**src/rtl/mc_ctrl_ws.sv**
```systemverilog
// ============================================================================
//  Module   : mc_ctrl_ws
//  Purpose  : Multi-cycle MIPS control unit (IF/ID/EXE/MEM/WB) with memory
//             wait states, driving datapath muxes and write enables.
//  Option   : define MCCTRL_MEM_HS_EN to replace the fixed MEM_WAIT counter
//             with a mem_ready handshake.
//  Revision : 1.0  initial release
// ============================================================================
`default_nettype none

module mc_ctrl_ws #(
  parameter int unsigned MEM_WAIT = 0,
  parameter int unsigned CNT_W    = 4
) (
  input  logic       clk,
  input  logic       rst,
  input  logic       Zero,
  input  logic [5:0] Op,
  input  logic [5:0] Funct,
  input  logic       mem_ready,
  output logic       RegWrite,
  output logic       MemWrite,
  output logic       PCWrite,
  output logic       IRWrite,
  output logic       MemRead,
  output logic       EXTOp,
  output logic       ALUSrcA,
  output logic [1:0] ALUSrcB,
  output logic [2:0] ALUOp,
  output logic [1:0] PCSource,
  output logic [1:0] GPRSel,
  output logic [1:0] WDSel,
  output logic       IorD,
  output logic       retire,
  output logic       illegal,
  output logic [2:0] state_o
);

  typedef enum logic [2:0] {
    S_IF  = 3'b000,
    S_ID  = 3'b001,
    S_EXE = 3'b010,
    S_MEM = 3'b011,
    S_WB  = 3'b100
  } state_t;

  localparam logic [5:0] c_OP_RTYPE = 6'b000000;
  localparam logic [5:0] c_OP_J     = 6'b000010;
  localparam logic [5:0] c_OP_JAL   = 6'b000011;
  localparam logic [5:0] c_OP_BEQ   = 6'b000100;
  localparam logic [5:0] c_OP_BNE   = 6'b000101;
  localparam logic [5:0] c_OP_ADDI  = 6'b001000;
  localparam logic [5:0] c_OP_ANDI  = 6'b001100;
  localparam logic [5:0] c_OP_ORI   = 6'b001101;
  localparam logic [5:0] c_OP_LW    = 6'b100011;
  localparam logic [5:0] c_OP_SW    = 6'b101011;

  localparam logic [2:0] c_ALU_ADD  = 3'b001;
  localparam logic [2:0] c_ALU_SUB  = 3'b010;
  localparam logic [2:0] c_ALU_AND  = 3'b011;
  localparam logic [2:0] c_ALU_OR   = 3'b100;
  localparam logic [2:0] c_ALU_SLT  = 3'b101;
  localparam logic [2:0] c_ALU_SLTU = 3'b110;

  state_t state_q, state_d;
  logic   w_mem_done;

  logic       w_illegal, w_j, w_jal, w_jr, w_beq, w_bne;
  logic       w_lw, w_sw, w_imm, w_zext;
  logic [2:0] w_alu_op;

  always_comb begin
    w_illegal = 1'b0;
    w_j       = 1'b0;
    w_jal     = 1'b0;
    w_jr      = 1'b0;
    w_beq     = 1'b0;
    w_bne     = 1'b0;
    w_lw      = 1'b0;
    w_sw      = 1'b0;
    w_imm     = 1'b0;
    w_zext    = 1'b0;
    w_alu_op  = c_ALU_ADD;
    case (Op)
      c_OP_RTYPE: begin
        case (Funct)
          6'b100000, 6'b100001: w_alu_op = c_ALU_ADD;
          6'b100010, 6'b100011: w_alu_op = c_ALU_SUB;
          6'b100100:            w_alu_op = c_ALU_AND;
          6'b100101:            w_alu_op = c_ALU_OR;
          6'b101010:            w_alu_op = c_ALU_SLT;
          6'b101011:            w_alu_op = c_ALU_SLTU;
          6'b001000:            w_jr     = 1'b1;
          default:              w_illegal = 1'b1;
        endcase
      end
      c_OP_ADDI: w_imm = 1'b1;
      c_OP_ANDI: begin w_imm = 1'b1; w_zext = 1'b1; w_alu_op = c_ALU_AND; end
      c_OP_ORI:  begin w_imm = 1'b1; w_zext = 1'b1; w_alu_op = c_ALU_OR;  end
      c_OP_LW:   w_lw  = 1'b1;
      c_OP_SW:   w_sw  = 1'b1;
      c_OP_BEQ:  begin w_beq = 1'b1; w_alu_op = c_ALU_SUB; end
      c_OP_BNE:  begin w_bne = 1'b1; w_alu_op = c_ALU_SUB; end
      c_OP_J:    w_j   = 1'b1;
      c_OP_JAL:  w_jal = 1'b1;
      default:   w_illegal = 1'b1;
    endcase
  end

`ifdef MCCTRL_MEM_HS_EN
  assign w_mem_done = mem_ready;
`else
  // Counter sits at 0 outside IF/MEM, so it is already loaded on entry.
  logic [CNT_W-1:0] cnt_q, cnt_d;
  logic             w_unused_mem_ready;

  assign w_unused_mem_ready = mem_ready;
  assign w_mem_done         = (cnt_q == CNT_W'(MEM_WAIT));

  always_comb begin
    cnt_d = '0;
    if ((state_q == S_IF || state_q == S_MEM) && !w_mem_done)
      cnt_d = cnt_q + CNT_W'(1);
  end

  always_ff @(posedge clk or posedge rst) begin
    if (rst) cnt_q <= '0;
    else     cnt_q <= cnt_d;
  end
`endif

  always_ff @(posedge clk or posedge rst) begin
    if (rst) state_q <= S_IF;
    else     state_q <= state_d;
  end

  assign state_o = state_q;

  always_comb begin
    state_d  = state_q;
    RegWrite = 1'b0;
    MemWrite = 1'b0;
    PCWrite  = 1'b0;
    IRWrite  = 1'b0;
    MemRead  = 1'b0;
    EXTOp    = 1'b1;
    ALUSrcA  = 1'b1;
    ALUSrcB  = 2'b00;
    ALUOp    = c_ALU_ADD;
    PCSource = 2'b00;
    GPRSel   = 2'b00;
    WDSel    = 2'b00;
    IorD     = 1'b0;
    retire   = 1'b0;
    illegal  = 1'b0;
    // While in reset every output stays at its idle default.
    if (!rst) begin
      case (state_q)
        S_IF: begin
          MemRead = 1'b1;
          ALUSrcA = 1'b0;
          ALUSrcB = 2'b01;
          if (w_mem_done) begin
            PCWrite = 1'b1;
            IRWrite = 1'b1;
            state_d = S_ID;
          end
        end
        S_ID: begin
          ALUSrcA = 1'b0;
          ALUSrcB = 2'b11;
          if (w_illegal) begin
            illegal = 1'b1;
            state_d = S_IF;
          end else if (w_j || w_jal) begin
            PCSource = 2'b10;
            PCWrite  = 1'b1;
            retire   = 1'b1;
            state_d  = S_IF;
            if (w_jal) begin
              RegWrite = 1'b1;
              GPRSel   = 2'b10;
              WDSel    = 2'b10;
            end
          end else if (w_jr) begin
            PCSource = 2'b11;
            PCWrite  = 1'b1;
            retire   = 1'b1;
            state_d  = S_IF;
          end else begin
            state_d = S_EXE;
          end
        end
        S_EXE: begin
          ALUOp = w_alu_op;
          if (w_beq || w_bne) begin
            PCSource = 2'b01;
            PCWrite  = w_beq ? Zero : ~Zero;
            retire   = 1'b1;
            state_d  = S_IF;
          end else if (w_lw || w_sw) begin
            ALUSrcB = 2'b10;
            state_d = S_MEM;
          end else begin
            if (w_imm) begin
              ALUSrcB = 2'b10;
              EXTOp   = ~w_zext;
            end
            state_d = S_WB;
          end
        end
        S_MEM: begin
          IorD    = 1'b1;
          MemRead = w_lw;
          if (w_mem_done) begin
            if (w_sw) begin
              MemWrite = 1'b1;
              retire   = 1'b1;
              state_d  = S_IF;
            end else begin
              state_d = S_WB;
            end
          end
        end
        S_WB: begin
          RegWrite = 1'b1;
          retire   = 1'b1;
          GPRSel   = (w_imm || w_lw) ? 2'b01 : 2'b00;
          WDSel    = w_lw ? 2'b01 : 2'b00;
          state_d  = S_IF;
        end
        default: state_d = S_IF;
      endcase
    end
  end

endmodule

`default_nettype wire

```
**config.mk**
```make
export PLATFORM = asap7
export DESIGN_NAME = mc_ctrl_ws
export DESIGN_NICKNAME = d
export VERILOG_FILES = /design/src/rtl/mc_ctrl_ws.sv
export SDC_FILE = /design/constraint.sdc
export NUM_CORES = 1
export LEC_CHECK = 0
export BUFFER_PORTS_ARGS = -buffer_cell BUFx2_ASAP7_75t_R
export CAP_MARGIN = 20
export CORE_UTILIZATION = 50
export CORNER = BC
export DETAILED_ROUTE_END_ITERATION = 10
export GPL_TIMING_DRIVEN = 1
export HOLD_SLACK_MARGIN = 8.0
export PLACE_DENSITY = 0.8
export RECOVER_POWER = 100
export SYNTH_ARGS = -nofsm -noshare
export SYNTH_HDL_FRONTEND = slang
export SYNTH_SLANG_ARGS = --single-unit
```
**constraint.sdc**
```tcl
# times in ps, capacitances in fF
create_clock -name clk -period 230 [get_ports clk]
set_clock_uncertainty 10 [all_clocks]
set_input_delay 23 -clock clk [delete_from_list [all_inputs] [get_ports clk]]
set_output_delay 23 -clock clk [all_outputs]
set_load 5 [all_outputs]
```
==> results.tsv <==
stage	metric	value	unit
drt	M2 Wirelength	110	um
synth	Synth Instances	125	
timing	final setup fails	0	
setup_path	reg2reg setup slack	30	ps
timing	final hold slack	17.45	ps
drt	TritonRoute pass-1 iters	3	
timing	Rel. slew slack	87.88	%
die	Die H	7.342	um
die	number of cell rows	19	
drt	total number of vias	1392	
pwr	pwr dens	10230	nW/um^2
cts	CTS Buf Count	3	
die	Initial Utilization	52.58	%
setup_path	Largest stage delay, worst path	43	ps
synth	Post-synth top flop	DFFASRHQNx1	
timing	RSZ-0062 raised after global routing	no	
drt	drt drc	0	
grt	first-pass GRT wire length	542	um
pwr	Leak	12.23	nW
setup_path	worst r2r src	state_o[1]$_DFFE_PP0P_	
finish	Ant. Diodes	0	
cts	CTS Buffer Depth	2	
timing	final slew viol count	0	
synth	number of synthesized register bits	7	
timing	fin crit period	224.3	ps
synth	register area share after synthesis	18.59	%
finish	fin nets	199	
timing	setup TNS	0	ps
grt	largest net degree at the start of global routing	17	
place	placed cell areas	18.39	um^2
place	cell count after placement	207	
finish	final instance area	19.60	um^2
die	die footprint	53.91	um^2
timing	fmax	4459	MHz
setup_path	Worst Path Buf+Inv	2	
setup_path	Worst Setup End Kind	output pin	
synth	Async SR Flop Fraction	100.0	%
setup_path	worst-path fanout max	7	
die	core area	27.15	um^2
finish	area taken by multi-input logic gates	10.22	um^2
drt	final wirelength	335	um
finish	Final Util	72.18	%
setup_path	required time worst endpoint	197	ps
die	die width	7.342	um
worst_hold_path	hold crit path type	primary input to asynchronous set/reset pin	
grt	vias in the first global route	1283	
synth	Syn Area/Cell	0.1142	um^2
grt	total track usage	7.651	%
setup_path	slowest CP cell	DFFASRHQNx1	
drt	DR WL/cell	1.523	um
cts	CTS clk-pin slew, worst paths	12	ps
timing	final period utilization	97.51	%
drt	antenna viol nets, final	0	
synth	mapped cell area	14.27	um^2
drt	detailed-route vias per instance	6.327	
cts	clock sink count	7	
cts	Clk Latency, worst-skew pair	28	ps
status	status	completed	
drt	Initial DRC Count	55	
setup_path	crit path DAT	191	ps
synth	Yosys warnings	1	
finish	most used cells in the layout excluding fill and tap cells	BUFx2 (43), AND3x1 (18), INVx1 (13)	
cts	CTS tree	built	
flow_run	max cap viols	0	
place	IO buf count	38	
finish	share of cells above drive strength 1	53.85	%
finish	Fillers	149	
place	DP Wirelength	267.5	um
drt	wire length on M4	41	um
finish	register area	2.654	um^2
cts	CTS root buf	BUFx2	
setup_path	RR Endpoint	state_o[2]$_DFFE_PP0P_	
timing	slew at the pin closest to its max-slew limit	38.80	ps
synth	Cell variety after synth	38	
pwr	Max VDD drop	4.333	mV
setup_path	CP top delay family	simple AND/OR/NAND/NOR gates	
place	Final GP Congestion	0.4891	
drt	routed wl M3	166	um
setup_path	depth of the most critical reg-to-reg path	7	
setup_path	CP Cell Sequence	BUFx3 -> AND2x2 -> AND3x2 -> AND3x1 -> OR2x2 -> BUFx2	
setup_path	Setup crit start kind	flip-flop	
grt	total grt overflow	0	
finish	Area Overhead vs Synth	37.28	%
finish	commonest non-fill, non-tap cell in the layout	BUFx2	
timing	Final Hold Viols	0	
setup_path	WS Path Type	flip-flop to output pin	
cts	H-tree Lvls	1	
die	boundary pin count	40	
finish	Layout Cells excl Fill	220	
==> worst register-to-register path, stage by stage, from the launching register on <==
cell and delay, ps:
DFFASRHQNx1 43, BUFx3 21, BUFx3 16, AND2x4 15, OA21x2 22, AO21x1 23, OR4x1 30, OAI21x1 7
==> how the worst max path moves through the flow <==
stage	from	end	slack, ps	depth (start not counted)
detailed placement	Op[1]	retire	23	7
CTS	state_o[2]$_DFFE_PP0P_	PCWrite	1	6
floorplan	state_o[1]$_DFFE_PP0P_	retire	31	6
global route	state_o[1]$_DFFE_PP0P_	RegWrite	0.03	6
finish	state_o[1]$_DFFE_PP0P_	RegWrite	6	6
global placement	Op[1]	retire	24	7
==> synthesized netlist by cell type, drive strengths merged, types with 3 or more instances <==
master     count  area, um^2
AND2           9      0.8456
XOR2           3      0.4811
AND4           7      0.7873
OAI21          3      0.3499
OR3            4      0.4082
OA21           6      0.6124
DFFASRHQN      7       2.654
AND3          19       1.677
OR2            3      0.2624
AO32           4      0.4666
NOR2           8      0.6998
AO21           6      0.5395
OA211          4      0.4666
OR4            5      0.5103
NAND2          4      0.3499
INV           17      0.8894
BUF            5      0.4666
==> per-stage QoR <==
stage	power, mW	setup WS, ps
CTS	0.1949	1.365
global route	0.2057	0.03431
detailed placement	0.1274	23.02
floorplan	0.1021	31.27
global placement	0.1263	24.33
finish	0.2004	5.718
==> flip-flops by register name, indices dropped and copies added (netlist names) <==
signal   count
state_o      3
cnt_q        4
==> power by group <==
| part | leakage (nW) | switching, mW | internal [mW] |
|---|---|---|---|
| combinational | 11.1 | 0.0572 | 0.0426 |
| sequential | 0.738 | 0.00231 | 0.0323 |
| clock | 0.359 | 0.0195 | 0.0465 |
==> cell families after synthesis <==
kind of cell / share of synthesized area [%]
XOR/XNOR: 3.371
AND/OR/NAND/NOR: 44.84
flip-flops: 18.59
other: 0.3064
buffers and inverters: 9.499
AO/OA/AOI/OAI: 23.39
==> final cells by class <==
class                   count  share of cell area, %
flip-flops and latches      7                  13.54
repair buffers             52                  20.24
tie cells                   7                  1.563
multi-input cells          95                  52.16
well taps                  38                  5.655
inverters                  17                  4.539
clock buffers               4                  2.307
==> metal layers <==
metal | track usage, % | vias to the layer above | part of all wire (%)
M2 | 15.90 | 717 | 33
M7 | 0 | - | 0
M6 | 0 | 0 | 0
M5 | 1.728 | 0 | 5.1
M4 | 3.060 | 20 | 12
M3 | 16.35 | 95 | 50
M1 | - | 560 | -
==> what timing repair did <==
| action | CTS | global route |
|---|---|---|
| hold buffers | 2 | 0 |
| setup endpoints to repair | 3 | 2 |
| hold endpoints to repair | 7 | 0 |
| setup buffers | 2 | 5 |
| gates resized for setup | 0 | 1 |
Power figures use the tool's default switching activity.
